### config.mk
export PLATFORM = ihp-sg13g2
export DESIGN_NAME = sram_access_arbiter_flat
export DESIGN_NICKNAME = d
export VERILOG_FILES = /design/src/rtl/sram_arb_pkg.sv /design/src/rtl/sram_access_arbiter_if.sv /design/src/rtl/sram_read_tag_pipe.sv /design/src/rtl/sram_access_arbiter.sv /design/src/flat_wrapper.sv
export SDC_FILE = /design/constraint.sdc
export NUM_CORES = 1
export LEC_CHECK = 0
export BUFFER_PORTS_ARGS = -buffer_cell sg13g2_buf_2
export CAP_MARGIN = 20
export CELL_PAD_IN_SITES_DETAIL_PLACEMENT = 0
export CELL_PAD_IN_SITES_GLOBAL_PLACEMENT = 1
export CORE_UTILIZATION = 25
export DETAILED_ROUTE_END_ITERATION = 8
export PLACE_DENSITY_LB_ADDON = 0.1
export SLEW_MARGIN = 20
export SYNTH_ARGS = -nofsm -noshare
export SYNTH_HDL_FRONTEND = slang
export SYNTH_HIERARCHICAL = 1
export SYNTH_SLANG_ARGS = --single-unit
### constraint.sdc
create_clock -name Clock -period 2.1 [get_ports Clock]
set_clock_uncertainty 0.15 [all_clocks]
set_input_delay 0.105 -clock Clock [delete_from_list [all_inputs] [get_ports Clock]]
set_output_delay 0.105 -clock Clock [all_outputs]
set_load 0.1 [all_outputs]
### src/rtl/sram_arb_pkg.sv
// Shared types and helpers for the SRAM access arbiter: FSM states,
// requester ids, read-tag record and round-robin winner selection.
package sram_arb_pkg;

    typedef enum logic [1:0] {
        S_ARB_IDLE   = 2'd0,
        S_ARB_OWN    = 2'd1,
        S_ARB_SWITCH = 2'd2
    } arb_state_type;

    localparam int REQ_VGA  = 0;
    localparam int REQ_UART = 1;
    localparam int REQ_DEC  = 2;

    typedef logic [1:0] req_id_t;

    typedef struct packed {
        logic    valid;
        req_id_t id;
    } read_tag_t;

    function automatic req_id_t onehot_to_id(input logic [2:0] vec);
        req_id_t id;
        id = '0;
        for (int k = 0; k < 3; k++) begin
            if (vec[k]) begin
                id = req_id_t'(k);
            end
        end
        return id;
    endfunction

    // One-hot winner: VGA first when prioritised, otherwise round-robin
    // starting at the requester after last_owner. Zero when nobody asks.
    function automatic logic [2:0] rr_pick(input logic [2:0] req,
                                           input req_id_t  last_owner,
                                           input logic     vga_first);
        logic [2:0] win;
        req_id_t    cand;
        win = '0;
        if (vga_first && req[REQ_VGA]) begin
            win[REQ_VGA] = 1'b1;
        end else begin
            for (int k = 1; k <= 3; k++) begin
                cand = req_id_t'((int'(last_owner) + k) % 3);
                if ((win == 3'b000) && req[cand]) begin
                    win[cand] = 1'b1;
                end
            end
        end
        return win;
    endfunction

endpackage

### src/rtl/sram_access_arbiter_if.sv
// Requester-side and SRAM_Controller-side signals of the SRAM access arbiter.
// The arbiter uses the slave modport; requesters/controller the master one.
interface sram_arb_if #(
    parameter int ADDR_W = 18,
    parameter int DATA_W = 16
);
    logic [2:0]             Req;
    logic [2:0][ADDR_W-1:0] Address;
    logic [2:0]             We_n;
    logic [2:0][DATA_W-1:0] Write_data;
    logic [2:0]             Grant;
    logic [2:0]             Read_valid;
    logic [DATA_W-1:0]      Read_data;
    logic [ADDR_W-1:0]      SRAM_address;
    logic [DATA_W-1:0]      SRAM_write_data;
    logic                   SRAM_we_n;
    logic [DATA_W-1:0]      SRAM_read_data;

    modport slave (
        input  Req, Address, We_n, Write_data, SRAM_read_data,
        output Grant, Read_valid, Read_data, SRAM_address, SRAM_write_data, SRAM_we_n
    );

    modport master (
        output Req, Address, We_n, Write_data, SRAM_read_data,
        input  Grant, Read_valid, Read_data, SRAM_address, SRAM_write_data, SRAM_we_n
    );
endinterface

### src/rtl/sram_read_tag_pipe.sv
// Fixed-depth shift register of {valid, requester id} that lines up each read
// access with the SRAM data returning DEPTH cycles later; srst flushes it.
module sram_read_tag_pipe
    import sram_arb_pkg::*;
#(
    parameter int DEPTH = 2
) (
    input  logic    clk,
    input  logic    srst,
    input  logic    push_valid,
    input  req_id_t push_id,
    output logic    pop_valid,
    output req_id_t pop_id
);

    read_tag_t [DEPTH-1:0] tag_reg;

    always_ff @(posedge clk) begin
        if (srst) begin
            tag_reg <= '0;
        end else begin
            tag_reg[0] <= '{valid: push_valid, id: push_id};
            for (int i = 1; i < DEPTH; i++) begin
                tag_reg[i] <= tag_reg[i-1];
            end
        end
    end

    assign pop_valid = tag_reg[DEPTH-1].valid;
    assign pop_id    = tag_reg[DEPTH-1].id;

endmodule

### src/rtl/sram_access_arbiter.sv
// Shares the single-port SRAM among VGA, UART and decoder requesters with burst
// limiting, a turnaround cycle on owner change and tagged read return.
// Optional macro ARB_VGA_PREEMPT_EN: VGA always wins, preempts, ignores burst limit.
module sram_access_arbiter
    import sram_arb_pkg::*;
#(
    parameter int ADDR_W       = 18,
    parameter int DATA_W       = 16,
    parameter int READ_LATENCY = 2,
    parameter int MAX_BURST    = 8
) (
    input  logic       Clock,
    input  logic       Reset,
    sram_arb_if.slave  bus
);

    localparam int CNT_W = (MAX_BURST > 1) ? $clog2(MAX_BURST) : 1;
    localparam logic [CNT_W-1:0] BURST_LAST = CNT_W'(MAX_BURST - 1);

`ifdef ARB_VGA_PREEMPT_EN
    localparam logic VGA_PRIORITY = 1'b1;
`else
    localparam logic VGA_PRIORITY = 1'b0;
`endif

    arb_state_type    state_reg, state_next;
    logic [2:0]       grant_reg, grant_next;
    logic [CNT_W-1:0] burst_cnt_reg, burst_cnt_next;
    req_id_t          last_owner_reg, last_owner_next;

    logic [2:0]             access_vec;
    logic                   access;
    req_id_t                owner_id;
    logic                   others_pending;
    logic                   burst_exempt;
    logic                   preempt;
    logic [2:0]             winner_vec;
    logic [2:0][ADDR_W-1:0] addr_masked;
    logic [2:0][DATA_W-1:0] wdata_masked;
    logic [2:0]             write_vec;
    logic [2:0]             read_vec;
    logic                   pop_valid;
    req_id_t                pop_id;

    assign access_vec     = grant_reg & bus.Req;
    assign access         = |access_vec;
    assign owner_id       = onehot_to_id(grant_reg);
    assign others_pending = |(bus.Req & ~grant_reg);
    assign burst_exempt   = VGA_PRIORITY & grant_reg[REQ_VGA];
    assign preempt        = VGA_PRIORITY & bus.Req[REQ_VGA] & ~grant_reg[REQ_VGA];
    assign winner_vec     = rr_pick(bus.Req, last_owner_reg, VGA_PRIORITY);

    always_comb begin
        state_next      = state_reg;
        grant_next      = grant_reg;
        burst_cnt_next  = burst_cnt_reg;
        last_owner_next = last_owner_reg;
        case (state_reg)
            // Grant is zero in both; they differ only in how they were entered.
            S_ARB_IDLE, S_ARB_SWITCH: begin
                grant_next     = winner_vec;
                burst_cnt_next = '0;
                if (|winner_vec) begin
                    state_next      = S_ARB_OWN;
                    last_owner_next = onehot_to_id(winner_vec);
                end else begin
                    state_next = S_ARB_IDLE;
                end
            end
            S_ARB_OWN: begin
                if (!access) begin
                    grant_next = '0;
                    state_next = (|bus.Req) ? S_ARB_SWITCH : S_ARB_IDLE;
                end else begin
                    if (burst_cnt_reg != BURST_LAST) begin
                        burst_cnt_next = burst_cnt_reg + CNT_W'(1);
                    end
                    if ((burst_cnt_reg == BURST_LAST && others_pending && !burst_exempt)
                            || preempt) begin
                        grant_next = '0;
                        state_next = S_ARB_SWITCH;
                    end
                end
            end
            default: begin
                grant_next = '0;
                state_next = S_ARB_IDLE;
            end
        endcase
    end

    always_ff @(posedge Clock) begin
        if (Reset) begin
            state_reg      <= S_ARB_IDLE;
            grant_reg      <= '0;
            burst_cnt_reg  <= '0;
            last_owner_reg <= req_id_t'(REQ_DEC);
        end else begin
            state_reg      <= state_next;
            grant_reg      <= grant_next;
            burst_cnt_reg  <= burst_cnt_next;
            last_owner_reg <= last_owner_next;
        end
    end

    // Bus mux: only the requester actually accessing reaches the SRAM;
    // idle cycles present address 0, data 0, write disabled.
    for (genvar gi = 0; gi < 3; gi++) begin : g_req
        assign addr_masked[gi]  = access_vec[gi] ? bus.Address[gi] : '0;
        assign wdata_masked[gi] = access_vec[gi] ? bus.Write_data[gi] : '0;
        assign write_vec[gi]    = access_vec[gi] & ~bus.We_n[gi];
        assign read_vec[gi]     = access_vec[gi] & bus.We_n[gi];
        assign bus.Read_valid[gi] = pop_valid && (pop_id == req_id_t'(gi));
    end

    assign bus.SRAM_address    = addr_masked[0] | addr_masked[1] | addr_masked[2];
    assign bus.SRAM_write_data = wdata_masked[0] | wdata_masked[1] | wdata_masked[2];
    assign bus.SRAM_we_n       = ~(|write_vec);
    assign bus.Grant           = grant_reg;
    assign bus.Read_data       = bus.SRAM_read_data;

    sram_read_tag_pipe #(
        .DEPTH (READ_LATENCY)
    ) u_tag_pipe (
        .clk        (Clock),
        .srst       (Reset),
        .push_valid (|read_vec),
        .push_id    (owner_id),
        .pop_valid  (pop_valid),
        .pop_id     (pop_id)
    );

endmodule
### src/flat_wrapper.sv
// flat-port wrapper written by rule: the top's interface ports become plain ports
module sram_access_arbiter_flat import sram_arb_pkg::*;
#(
    parameter int ADDR_W       = 18,
    parameter int DATA_W       = 16,
    parameter int READ_LATENCY = 2,
    parameter int MAX_BURST    = 8
)
  (Clock, Reset, bus_Req, bus_Address, bus_We_n, bus_Write_data, bus_SRAM_read_data, bus_Grant, bus_Read_valid, bus_Read_data, bus_SRAM_address, bus_SRAM_write_data, bus_SRAM_we_n);
  sram_arb_if #(.ADDR_W(ADDR_W), .DATA_W(DATA_W)) bus_i ();
  input  logic Clock;
  input  logic Reset;
  input wire logic [$bits(bus_i.Req)-1:0] bus_Req;
  input wire logic [$bits(bus_i.Address)-1:0] bus_Address;
  input wire logic [$bits(bus_i.We_n)-1:0] bus_We_n;
  input wire logic [$bits(bus_i.Write_data)-1:0] bus_Write_data;
  input wire logic [$bits(bus_i.SRAM_read_data)-1:0] bus_SRAM_read_data;
  output wire logic [$bits(bus_i.Grant)-1:0] bus_Grant;
  output wire logic [$bits(bus_i.Read_valid)-1:0] bus_Read_valid;
  output wire logic [$bits(bus_i.Read_data)-1:0] bus_Read_data;
  output wire logic [$bits(bus_i.SRAM_address)-1:0] bus_SRAM_address;
  output wire logic [$bits(bus_i.SRAM_write_data)-1:0] bus_SRAM_write_data;
  output wire logic [$bits(bus_i.SRAM_we_n)-1:0] bus_SRAM_we_n;
  assign bus_i.Req = bus_Req;
  assign bus_i.Address = bus_Address;
  assign bus_i.We_n = bus_We_n;
  assign bus_i.Write_data = bus_Write_data;
  assign bus_i.SRAM_read_data = bus_SRAM_read_data;
  assign bus_Grant = bus_i.Grant;
  assign bus_Read_valid = bus_i.Read_valid;
  assign bus_Read_data = bus_i.Read_data;
  assign bus_SRAM_address = bus_i.SRAM_address;
  assign bus_SRAM_write_data = bus_i.SRAM_write_data;
  assign bus_SRAM_we_n = bus_i.SRAM_we_n;
  sram_access_arbiter #(.ADDR_W(ADDR_W), .DATA_W(DATA_W), .READ_LATENCY(READ_LATENCY), .MAX_BURST(MAX_BURST)) u_core (.Clock(Clock), .Reset(Reset), .bus(bus_i));
endmodule
Word-level counts from Yosys, hierarchy flattened
Index checks and enable logic that the tools add are counted.
- add/sub/neg operators: 4
- multipliers: 0
- divide/modulo/power cells: 3
- magnitude comparators: 6
- equal/unequal tests: 9
- shift-type cells: 0
- mux-type cells: 36
- bitwise gates (word level): 19
- reductions and logical operators: 24
- operators with widths (kind ; number):
    $mod 32x3->32 const B ; 3
    $mux 18 ; 3
    $mux 16 ; 3
    $or 18x18->18 ; 2
    $or 16x16->16 ; 2
    $mux 3 ; 7
    $reduce_or 3->1 ; 6
    $pmux 3 s2 ; 2
    $mux 2 ; 5
    $logic_and 1x1->1 ; 9
    $lt 2x3->1 const B ; 3
    $mux 1 ; 9
    $add 2x2->3 const B ; 2
    $and 1x1->1 ; 6
    $and 3x3->3 ; 2
    $bmux 1 s2 ; 3
    $demux 1 s2 ; 3
    $ge 2x1->1 const B ; 3
    $logic_not 3->1 ; 2
    $ne 3x3->1 const B ; 2
    $or 3x3->3 ; 2
    $eq 2x1->1 const B ; 2
    $eq 2x2->1 const B ; 2
    $logic_not 2->1 ; 2
    11 further kinds ; 16
- flip-flop bits (word level): 16
- latch bits: 0
- bits in writable memories: 0
- bits in read-only memories: 0
- output and inout bits: 57
- memories kept: 0

Logic depth before layout (Yosys ltp)
Gate-level depths: netlist (run 1).
- depth after elaboration: 16
- mapped depth: 5

By module
The synthesis (run 1) kept the hierarchy.
- by module, submodules not included (module ; times used ; cells an instance ; area an instance (µm²) ; sequential area each (µm²)):
    sram_access_arbiter ; 1 ; 211 ; 2219.4 ; 489.9
    sram_read_tag_pipe ; 1 ; 15 ; 370.1 ; 293.9

Worst setup path before layout (run 1)
Ideal clock, no wire load.
- path kind: register to output
- start: register u_core.grant_reg[1], in the netlist u_core/bus.Grant[1]
- end: output port bus_SRAM_address[10]
- arrival time: 1628 ps
- required time: 1845 ps
- slack: 217 ps
- cell stages (with the launch flop): 5
- path buffers: 2
- cell sequence: dfrbpq_1 -> nand2_2 -> buf_4 -> buf_1 -> o21ai_1
- cells in the longest elaborated chain, start to end: 4
- ends and longest elaborated chain (element ; RTL line ; RTL):
    start: declaration ; sram_access_arbiter.sv:27 ; logic [2:0] grant_reg, grant_next;
    start signal: assignment ; sram_access_arbiter.sv:100 ; grant_reg <= grant_next;
    $and 3x3->3 ; sram_access_arbiter.sv:45 ; assign access_vec = grant_reg & bus.Req;
    $mux 18 ; sram_access_arbiter.sv:109 ; assign addr_masked[gi] = access_vec[gi] ? bus.Address[gi] : '0;
    $or 18x18->18 (2 in series) ; sram_access_arbiter.sv:116 ; assign bus.SRAM_address = addr_masked[0] | addr_masked[1] | addr_masked[2];
    end: declaration ; flat_wrapper.sv:21 ; output wire logic [$bits(bus_i.SRAM_address)-1:0] bus_SRAM_address;
Every way passes these cells.

Final worst setup path (run 1)
- start: input port bus_Req[2]
- end: output port bus_SRAM_address[14]
- cells in the longest elaborated chain, start to end: 3
- ends and longest elaborated chain (element ; RTL line ; RTL):
    start: declaration ; flat_wrapper.sv:13 ; input wire logic [$bits(bus_i.Req)-1:0] bus_Req;
    $and 3x3->3 ; sram_access_arbiter.sv:45 ;
    $mux 18 ; sram_access_arbiter.sv:109 ;
    $or 18x18->18 ; sram_access_arbiter.sv:116 ;
Every way passes these cells.

==> run summary, run 1 <==
min Tclk post-route -> 1.721 ns
post-synthesis register bit count -> 16
Initial Util -> 0.2603
switching share of power -> 0.3216
Compound-Gate Fraction of Synth Area -> 0.3358
CTS tree -> done
Longest Clk Path Bufs -> 2
Yosys warning total -> 5
Post-Synthesis Cell Area -> 2591 sq um
initial antenna violation count -> 0
total number of vias -> 1935
simple-gate share of the synthesized area -> 0.1675
routed len/inst -> 24.96 um
PD cells -> 225.5 nW/um^2
post-synthesis mux area share -> 0.007007
Die H -> 136.8 um
MaxCap Viol Count -> 0
port buffer count -> 150
worst reg2reg path endpoint -> u_core/u_tag_pipe/tag_reg[2]$_SDFF_PP0_
row cnt -> 26
final std cells w/o fill -> 382
Critical Path RT -> 1.85 ns
r2r startpoint -> u_core/bus.Grant[2]$_SDFFE_PP0P_
final hold violation count -> 0
layout overhead on the synthesized area -> 55.46%
Initial DRT Pass Iterations -> 4
Metal4 wire length -> 144 um
Setup Viol. Count Final -> 0
Total Routed Length -> 9536 um
Pleak -> 383.7 nW
tap cells -> 0
Final Core Density -> 0.4047
sequential cell area fraction in the yosys report -> 0.3027
status -> complete, no violations
Cell Area, Placed -> 3923 sq um
setup TNS -> 0 ns
Synth Instances -> 226
ANT nets after route -> 0
core area -> 9954 sq um
vias in the first global route -> 2058
Fmax -> 0.5811 GHz
Placed Instances -> 375
crit path kind -> input pin to output port
area share of the largest cell type after synthesis -> 0.3027
io pins -> 183
fin area -> 4028 sq um
Nets -> 510
Clock Sinks -> 16
grt total ovfl -> 0
RSZ-0062 raised after global routing -> no
number of DRC markers in iteration 0 -> 95
Worst setup SP type -> input pin
max-slew violation count -> 0
Placer Congestion -> 0.6236
XOR/XNOR share of the synthesized area -> 0
clock group share of total power -> 0.175
Peak supply drop -> 1.931 mV
critical path's largest stage delay -> 0.34 ns
Max Fanout on Critical Path -> 8
Switch Pwr -> 292.1 uW
Post-synth top flop -> dfrbpq_1
cells along the critical path -> dlygate4sd3_1, buf_2, and2_1, buf_1, buf_1, a22oi_1, o21ai_1, buf_2
r2r setup slk -> 0.86 ns
Hold WS -> 0.02522 ns
synth top area cells -> dfrbpq_1 30%, a22oi_1 16%, o21ai_1 15%
Int Pwr -> 615.9 uW
total CTS buffers -> 5
Worst Setup End Kind -> output port
die width -> 136.8 um
Yosys cell types -> 22
root buf cell -> buf_4
most common cell in the synthesized netlist -> o21ai_1
post-CTS sizing -> 0
part of the power in registers -> 0.478
post-CTS setup buffers -> 0
H-tree Lvls -> 2
R2R depth -> 6
# DRC -> 0
Metal2 WL -> 4479 um
Hold WC Path Type -> input pin to register
synthesized area per cell -> 11.46 sq um
synth cell count leaders -> 42 x o21ai_1, 41 x inv_1, 37 x a22oi_1
CP max-delay cell -> dlygate4sd3_1
hold wc startpoint -> bus_We_n[1]
combinational power share -> 0.347
Diodes inserted -> 0
WL Metal3 -> 4911 um
DP HPWL -> 8312 um
cell taking the most area after synthesis -> dfrbpq_1
die area -> 18720 sq um
max_slew headroom -> 0.9082
share of cells above drive strength 1 -> 0.4110
global-route usage over all layers -> 0.06816
main combinational cell family by area after synthesis -> compound AO/OA/AOI/OAI gates
Least-Margin Pin Slew -> 0.2302 ns
first-pass GRT wire length -> 14140 um
hold path depth -> 4
max-fanout violation count -> 0
via/cell ratio -> 5.065
Worst-Skew Late Latency -> 0.18 ns
Worst Hold End -> u_core/u_tag_pipe/tag_reg[2]$_SDFF_PP0_
worst path arrival time -> 1.47 ns
Period Utilization, post-route -> 0.8195
pin count of the biggest net entering global routing -> 9
clock transition at the registers of the reported paths -> 0.03 ns
worst max-delay path, delay by kind of cell:
kind            cells  cell delay [ns]
compound gates      2             0.17
simple gates        1             0.15
buf+inv             5             1.02
placed cells by master, fill, tap and decap left out:
cell           synthesis  routed
buf_2                  8     150
o21ai_1               42      42
inv_1                 41      41
a22oi_1               37      37
dfrbpq_1              16      16
tiehi                  2      16
buf_1                 22      16
nor2b_1               14      14
a21oi_1                8       8
nor3_1                 6       6
nand2_1                6       6
buf_4                  1       5
and3_1                 4       4
nand3_1                4       4
and2_1                 3       3
nand2b_1               3       3
nand4_1                3       3
dlygate4sd3_1          0       2
nor2_1                 2       2
nand2_2                1       1
or2_1                  1       1
a21oi_2                1       1
mux2_1                 1       1
timing repair:
action / 4_1_cts / 5_1_grt
hold buffers: 2 / 0
endpoints found under the setup margin: 0 / 0
hold endpoints to repair: 5 / 0
area by class of cell:
type                    count  area (sq um)
clock buffers               5         72.58
flip-flops and latches     16         783.8
fillers                   697          5926
inverters                  41         223.2
tie cells                  16         116.1
repair buffers            168          1510
multi-input cells         136          1323
logic make-up (layout without fill, tap and decap cells):
family,count (synthesis),count (layout)
AOI/OAI and AO/OA,88,88
and+or+nand+nor,47,47
buffers and inverters,72,214
DFF,16,16
other,2,16
muxes,1,1
worst max path at each step:
stage	startpoint	end	slack [ns]	cells after the start
6_report	bus_Req[2]	bus_SRAM_address[14]	0.38	8
3_5_place_dp	u_core/bus.Grant[2]$_SDFFE_PP0P_	bus_SRAM_write_data[0]	0.70	6
2_1_floorplan	u_core/bus.Grant[1]$_SDFFE_PP0P_	bus_SRAM_address[10]	0.22	4
5_1_grt	bus_Req[2]	bus_SRAM_address[11]	0.28	8
3_3_place_gp	u_core/bus.Grant[2]$_SDFFE_PP0P_	bus_SRAM_write_data[5]	0.73	6
4_1_cts	bus_Req[2]	bus_SRAM_write_data[0]	0.37	8
metal layers:
layer | share of wire | GRT usage | vias to the layer above
Metal1 | - | - | 1068
Metal2 | 0.47 | 0.1493 | 847
Metal3 | 0.51 | 0.1255 | 20
Metal4 | 0.015 | 0 | 0
Metal5 | 0 | 0 | -
power groups by stage:
| stage | logic [mW] | clock network, mW | registers [mW] |
|---|---|---|---|
| floorplan | 0.252 | 0 | 0.444 |
| global placement | 0.312 | 0 | 0.439 |
| detailed placement | 0.312 | 0 | 0.439 |
| finish | 0.315 | 0.159 | 0.434 |
| global route | 0.334 | 0.183 | 0.436 |
| CTS | 0.315 | 0.166 | 0.434 |
through the flow:
step | setup slack (ns) | total power [mW]
floorplan | 0.2172 | 0.6968
CTS | 0.3749 | 0.9154
global placement | 0.7344 | 0.7512
finish | 0.3791 | 0.9084
global route | 0.2778 | 0.9529
detailed placement | 0.6981 | 0.7511
(Power assumes the default switching activity.)
==> run 2, diff against run 1 <==
--- a/config.mk
+++ b/config.mk
@@ -5,11 +5,12 @@
 export SDC_FILE = /design/constraint.sdc
 export NUM_CORES = 1
 export LEC_CHECK = 0
+export ABC_AREA = 1
 export BUFFER_PORTS_ARGS = -buffer_cell sg13g2_buf_2
 export CAP_MARGIN = 20
 export CELL_PAD_IN_SITES_DETAIL_PLACEMENT = 0
 export CELL_PAD_IN_SITES_GLOBAL_PLACEMENT = 1
-export CORE_UTILIZATION = 25
+export CORE_UTILIZATION = 23
 export DETAILED_ROUTE_END_ITERATION = 8
 export PLACE_DENSITY_LB_ADDON = 0.1
 export SLEW_MARGIN = 20
==> constraint.sdc (replaced) <==
create_clock -name Clock -period 1.5 [get_ports Clock]
set_clock_uncertainty 0.15 [all_clocks]
set_input_delay 0.075 -clock Clock [delete_from_list [all_inputs] [get_ports Clock]]
set_output_delay 0.075 -clock Clock [all_outputs]
set_load 0.1 [all_outputs]
==> run 2 against run 1 <==
Die area rose by 20%. Sequential power rose by 56%. Critical endpoint is now bus_SRAM_address[7]. Largest power group is now combinational cells. First-iteration DRC count decreased by 40%. Sequential share of layout area decreased by 2.5 points. Via count increased by 14%. Highest routed layer unchanged. Final cell count is 20% higher. Total power rose by 130%. Synthesized cell count rose by 32%. Hold slack worse by 0.025 ns.
==> run summary, run 2 <==
status -> complete, no violations
routed len/inst -> 24.10 um (-3.5%)
max-slew violation count -> 0 (unchanged)
MaxCap Viol Count -> 0 (unchanged)
commonest non-fill, non-tap cell in the layout -> buf_2
Nets -> 585 (+15%)
total number of vias -> 2201 (+14%)
row cnt -> 29 (+12%)
area share of the largest cell type after synthesis -> 0.3025 (about the same)
Fmax -> 0.7240 GHz
Longest Clk Path Bufs -> 2 (unchanged)
io pins -> 183 (unchanged)
clock transition at the registers of the reported paths -> 0.04 ns (about the same)
Placer Congestion -> 0.6260 (+0.38%)
worst path arrival time -> 1.16 ns (-0.31 ns)
vias in the first global route -> 2386 (+16%)
Worst-Skew Late Latency -> 0.18 ns (about the same)
Worst Setup End Kind -> output port
tap cells -> 0 (unchanged)
synthesized area per cell -> 10.14 sq um (-12%)
synth top area cells -> nand2_1 30%, dfrbpq_1 26%, nand3_1 13%
Period Utilization, post-route -> 0.9209
crit path kind -> register to output port
Total Routed Length -> 11060 um (+16%)
Initial DRT Pass Iterations -> 4 (unchanged)
Yosys cell types -> 23 (+4.5%)
DP HPWL -> 9612 um (+16%)
H-tree Lvls -> 2 (unchanged)
Initial Util -> 0.2414 (-0.01892)
most frequent cells in the layout -> 132 x buf_2, 126 x nand2_1, 44 x nand3_1, 28 x buf_4, 20 x inv_1
port buffer count -> 150 (unchanged)
final hold violation count -> 0 (unchanged)
CTS tree -> done
sequential cell area fraction in the yosys report -> 0.2593 (-0.04338)
Multi-input gate area -> 1880 sq um (+42%)
Clock Sinks -> 16 (unchanged)
Synth Instances -> 298 (+32%)
synth cell count leaders -> 126 x nand2_1, 44 x nand3_1, 28 x buf_1
Post-Synthesis Cell Area -> 3023 sq um (+17%)
initial antenna violation count -> 0 (unchanged)
fillers -> 887 (+27%)
setup TNS -> 0 ns (unchanged)
pin count of the biggest net entering global routing -> 9 (unchanged)
# DRC -> 0 (unchanged)
grt total ovfl -> 0 (unchanged)
Die H -> 149.6 um (+9.4%)
Max Fanout on Critical Path -> 8 (unchanged)
ANT nets after route -> 0 (unchanged)
Diodes inserted -> 0 (unchanged)
total CTS buffers -> 5 (unchanged)
global-route usage over all layers -> 0.06648 (-0.001672)
die width -> 149.6 um (+9.4%)
FF/Latch Area -> 789.3 sq um (+0.69%)
layout overhead on the synthesized area -> 54.14%
Yosys warning total -> 5 (unchanged)
cell taking the most area after synthesis -> nand2_1
Peak supply drop -> 15.83 mV (+720%)
max-fanout violation count -> 0 (unchanged)
max_slew headroom -> 0.9089 (about the same)
Least-Margin Pin Slew -> 0.2283 ns (-0.001919 ns)
die area -> 22390 sq um (+20%)
Worst setup SP type -> register
fin area -> 4659 sq um (+16%)
Final Core Density -> 0.3721 (-0.03260)
Hold WS -> 0.00007800 ns (-0.02514 ns)
Cell Area, Placed -> 4424 sq um (+13%)
Pleak -> 509.5 nW (+33%)
core area -> 12520 sq um (+26%)
Setup Viol. Count Final -> 0 (unchanged)
post-synthesis register bit count -> 16 (unchanged)
most common cell in the synthesized netlist -> nand2_1
min Tclk post-route -> 1.381 ns
Critical Path RT -> 1.27 ns (-0.58 ns)
number of DRC markers in iteration 0 -> 57 (-40%)
share of cells above drive strength 1 -> 0.4139 (+0.002949)
Post-synth top flop -> dfrbpq_1
PD cells -> 456.3 nW/um^2 (+100%)
Hold WC Path Type -> input pin to output port
via/cell ratio -> 4.795 (-5.3%)
post-CTS setup buffers -> 0 (unchanged)
root buf cell -> buf_4
first-pass GRT wire length -> 16440 um (+16%)
==> run 2: changes by cell type after synthesis, moves of 5 or more <==
cell and delta:
a22oi_1 -37, buf_1 +6, buf_2 -8, inv_1 -19, nand2_1 +120, nand2_2 +5
nand3_1 +40, nor2_1 +10, nor2_2 +11, nor2b_1 -11, o21ai_1 -39
==> run 2: path summary, 6_finish.rpt <==
kind / depth (start not counted) / end / slack (ns) / start
max: 7 / bus_SRAM_address[7] / 0.12 / u_core/bus.Grant[2]$_SDFFE_PP0P_
min: 0 / bus_Read_data[13] / 0.00008 / bus_SRAM_read_data[13]
max reg2reg: 12 / u_core/bus.Grant[0]$_SDFFE_PP0P_ / 0.14 / u_core/last_owner_reg[0]$_SDFFE_PP0P_
min reg2reg: 2 / u_core/u_tag_pipe/pop_id[0]$_SDFF_PP0_ / 0.11 / u_core/u_tag_pipe/tag_reg[0]$_SDFF_PP0_
==> run 2: routing by layer <==
metal	part of all wire	track usage	vias up	wire (um)
Metal1	-	-	1227	-
Metal2	0.54	0.1616	962	6001
Metal3	0.45	0.1093	12	5021
Metal4	0.0034	0.0006166	0	38
Metal5	0	0	-	0
==> run 2: critical path: stages, from the launching register on <==
cell      delay, ns
dfrbpq_1       0.23
nand2_1        0.09
inv_1          0.06
buf_2          0.13
buf_1          0.15
nand2_1        0.08
nand3_1        0.06
buf_4          0.17
==> run 2: cells by family (layout without fill, tap and decap cells) <==
kind of cell / Yosys count / count (layout) / share of synthesized area
xor+xnor: 1 / 1 / 0.004802
buf+inv: 53 / 200 / 0.1164
other cells: 2 / 16 / 0.004802
simple gates: 214 / 214 / 0.5768
compound gates: 12 / 12 / 0.03782
flops: 16 / 16 / 0.2593
==> run 2: cell type report <==
type / count / share of cell area
inverters: 25 / 0.03271
clock buffers: 7 / 0.01869
flip-flops and latches: 16 / 0.1694
multi-input cells: 227 / 0.4034
tie cells: 16 / 0.02492
repair buffers: 168 / 0.3509
==> run 2: power breakdown <==
group	internal [mW]	switching, mW
combinational	0.343	0.873
clock	0.137	0.0937
sequential	0.643	0.0355
total	1.12	1.00
==> run 2: repair_timing <==
| action | CTS | global route |
|---|---|---|
| endpoints found under the setup margin | 20 | 27 |
| endpoints found under the hold margin | 6 | 0 |
| hold buffers | 1 | 0 |
| gates cloned | 0 | 0 |
| resized for setup | 16 | 11 |
==> run 2: per-stage QoR <==
step / worst slack (ns) / power (mW) / std cells
5_1_grt: -0.002115 / 2.234 / 459
6_report: 0.1187 / 2.126 / 459
2_1_floorplan: 0.02067 / 1.621 / 312
3_5_place_dp: 0.1374 / 1.852 / 451
4_1_cts: 0.003160 / 2.122 / 459
3_3_place_gp: 0.1362 / 1.858 / 451
==> run 3, diff against run 2 <==
--- a/config.mk
+++ b/config.mk
@@ -10,11 +10,10 @@
 export CAP_MARGIN = 20
 export CELL_PAD_IN_SITES_DETAIL_PLACEMENT = 0
 export CELL_PAD_IN_SITES_GLOBAL_PLACEMENT = 1
-export CORE_UTILIZATION = 23
+export CORE_UTILIZATION = 22
 export DETAILED_ROUTE_END_ITERATION = 8
-export PLACE_DENSITY_LB_ADDON = 0.1
+export PLACE_DENSITY_LB_ADDON = 0.25
 export SLEW_MARGIN = 20
 export SYNTH_ARGS = -nofsm -noshare
 export SYNTH_HDL_FRONTEND = slang
-export SYNTH_HIERARCHICAL = 1
 export SYNTH_SLANG_ARGS = --single-unit
==> run 3 against run 2 <==
Sequential share of layout area down 0.93 points. Total power up 5.8%. Via count is 0.45% lower. Combinational power increased by 9%. Maximum frequency increased by 0.34%. Wire length fell by 3.2%.
==> run summary, run 3 <==
status -> complete, no violations
Nets -> 581 (-0.68%)
Initial Util -> 0.2256 (-0.01582)
min Tclk post-route -> 1.377 ns (-0.004622 ns)
r2r setup slk -> 0.16 ns (+0.02 ns)
total CTS buffers -> 5 (unchanged)
Post-synth top flop -> dfrbpq_1
port buffer count -> 150 (unchanged)
share of cells above drive strength 1 -> 0.4013 (-0.01263)
Clock Sinks -> 16 (unchanged)
Die H -> 150.7 um (+0.73%)
Setup Viol. Count Final -> 0 (unchanged)
sequential cell area fraction in the yosys report -> 0.2660 (+0.006710)
Worst setup SP type -> register
PD cells -> 456.0 nW/um^2 (about the same)
RSZ-0062 raised after global routing -> no
post-synthesis register bit count -> 16 (unchanged)
DP HPWL -> 9482 um (-1.4%)
pin count of the biggest net entering global routing -> 9 (unchanged)
synth cell count leaders -> 124 x nand2_1, 43 x nand3_1, 26 x buf_1
Yosys cell types -> 23 (unchanged)
combinational power share -> 0.590 (+0.018)
initial antenna violation count -> 0 (unchanged)
total power -> 2.249 mW (+5.8%)
Post-Synthesis Cell Area -> 2947 sq um (-2.5%)
grt total ovfl -> 0 (unchanged)
Max Fanout on Critical Path -> 6 (-2)
die width -> 150.7 um (+0.73%)
Critical Path RT -> 1.27 ns (about the same)
number of DRC markers in iteration 0 -> 87 (+53%)
routed len/inst -> 23.48 um (-2.5%)
row cnt -> 30 (+3.4%)
fillers -> 889 (+0.23%)
worst path arrival time -> 1.15 ns (about the same)
# DRC -> 0 (unchanged)
Period Utilization, post-route -> 0.9178 (-0.003081)
Worst-Skew Late Latency -> 0.19 ns (about the same)
tap cells -> 0 (unchanged)
first-pass GRT wire length -> 16010 um (-2.6%)
Fmax -> 0.7264 GHz (+0.34%)
setup TNS -> 0 ns (unchanged)
root buf cell -> buf_4
Yosys warning total -> 1 (-4)
die area -> 22720 sq um (+1.5%)
Hold WC Path Type -> input pin to output port
switching share of power -> 0.4519 (-0.01965)
Placer Congestion -> 0.6227 (-0.53%)
core area -> 13060 sq um (+4.3%)
CTS tree -> done
vias in the first global route -> 2430 (+1.8%)
layout overhead on the synthesized area -> 67.36%
Synth Instances -> 288 (-3.4%)
global-route usage over all layers -> 0.06331 (-0.003171)
part of the power in registers -> 0.299 (-0.020)
Pleak -> 541.9 nW (+6.4%)
synth top area cells -> nand2_1 31%, dfrbpq_1 27%, nand3_1 13%
Diodes inserted -> 0 (unchanged)
cell taking the most area after synthesis -> nand2_1
total number of vias -> 2191 (-0.45%)
Switch Pwr -> 1.016 mW (+1.3%)
io pins -> 183 (unchanged)
most frequent cells in the layout -> 133 x buf_2, 124 x nand2_1, 43 x nand3_1, 17 x buf_1, 16 x tiehi
commonest non-fill, non-tap cell in the layout -> buf_2
MaxCap Viol Count -> 0 (unchanged)
Total Routed Length -> 10710 um (-3.2%)
H-tree Lvls -> 2 (unchanged)
max-fanout violation count -> 0 (unchanged)
max_slew headroom -> 0.9081 (about the same)
Peak supply drop -> 9.590 mV (-39%)
Worst Setup End Kind -> output port
via/cell ratio -> 4.805 (+0.20%)
Initial DRT Pass Iterations -> 4 (unchanged)
Longest Clk Path Bufs -> 2 (unchanged)
most common cell in the synthesized netlist -> nand2_1
max-slew violation count -> 0 (unchanged)
clock group share of total power -> 0.110 (about the same)
ANT nets after route -> 0 (unchanged)
synthesized area per cell -> 10.23 sq um (+0.86%)
clock transition at the registers of the reported paths -> 0.04 ns (about the same)
Int Pwr -> 1.232 mW (+9.7%)
crit path kind -> register to output port
Least-Margin Pin Slew -> 0.2303 ns (+0.002028 ns)
final hold violation count -> 0 (unchanged)
area share of the largest cell type after synthesis -> 0.3054 (+0.002902)
## run 3: cell types whose count changed after synthesis, sizes merged, moves of 2 or more
cell   previous run  this run
nor3              7         9
buf              28        26
nor2             23        17
nor2b             4         8
inv              25        20
## run 3: area by class of cell
cell class | instances | area [sq um] | share of cell area
clock buffer | 8 | 94.35 | 0.01913
inverter | 20 | 121.6 | 0.02465
multi-input combinational | 225 | 1852 | 0.3756
sequential | 16 | 789.3 | 0.1600
tie | 16 | 116.1 | 0.02355
timing repair buffer | 171 | 1958 | 0.3970
## run 3: per-layer routing
layer	wire length [um]	global-route usage
Metal2	4707	0.1256
Metal3	5910	0.1260
Metal4	91	0.0008153
Metal5	0	0
## run 3: cell families after synthesis
family | after synthesis | synth area share
xor gates and xnor gates | 1 | 0.004926
buffers and inverters | 46 | 0.1053
other | 1 | 0.002463
and+or+nand+nor | 212 | 0.5782
AOI/OAI and AO/OA | 12 | 0.04309
DFF | 16 | 0.2660
## run 3: worst paths after layout
kind	from	end	cells past startpoint
worst min register to register	u_core.u_tag_pipe.tag_reg[0]$_SDFF_PP0_	u_core.u_tag_pipe.pop_id[0]$_SDFF_PP0_	1
worst max register to register	u_core.last_owner_reg[0]$_SDFFE_PP0P_	u_core.bus.Grant[1]$_SDFFE_PP0P_	12
worst max-delay path	u_core.bus.Grant[1]$_SDFFE_PP0P_	bus_SRAM_address[10]	7
worst min-delay path	bus_SRAM_read_data[14]	bus_Read_data[14]	0
## run 3: power groups by stage
stage | sequential, mW | combinational [mW] | clock, mW
after global routing | 0.680 | 1.40 | 0.276
after floorplan | 0.726 | 0.891 | 0
after global placement | 0.680 | 1.30 | 0
final | 0.673 | 1.33 | 0.248
after detailed placement | 0.681 | 1.30 | 0
after CTS | 0.674 | 1.31 | 0.255
## run 3: through the flow
stage                     hold WS [ns]  utilization  area, sq um  std cells  setup slack, ns
after floorplan               -0.01686            -         3083        303         -0.01208
after global placement       0.0003982       0.3621         4730        445           0.2127
after detailed placement     0.0003982       0.3621         4730        445           0.1809
after CTS                    0.0003982       0.3731         4873        456          0.02042
after global routing         0.0006799       0.3775         4932        456        0.0009268
final                       0.00007724       0.3775         4932        456           0.1233
## run 3: worst max-delay path, cell delays in order, from the launching register on
cell and delay, ns:
dfrbpq_2 0.20, nand2_1 0.08, inv_2 0.08, buf_1 0.14, buf_2 0.14, nand2_1 0.06
nand3_1 0.05, buf_2 0.22
## run 3: repair_timing
action | CTS | global route
setup buffers | 0 | 0
setup endpoints to repair | 0 | 13
hold endpoints to repair | 7 | 0
hold buffers | 3 | 0
resized for setup | 0 | 12
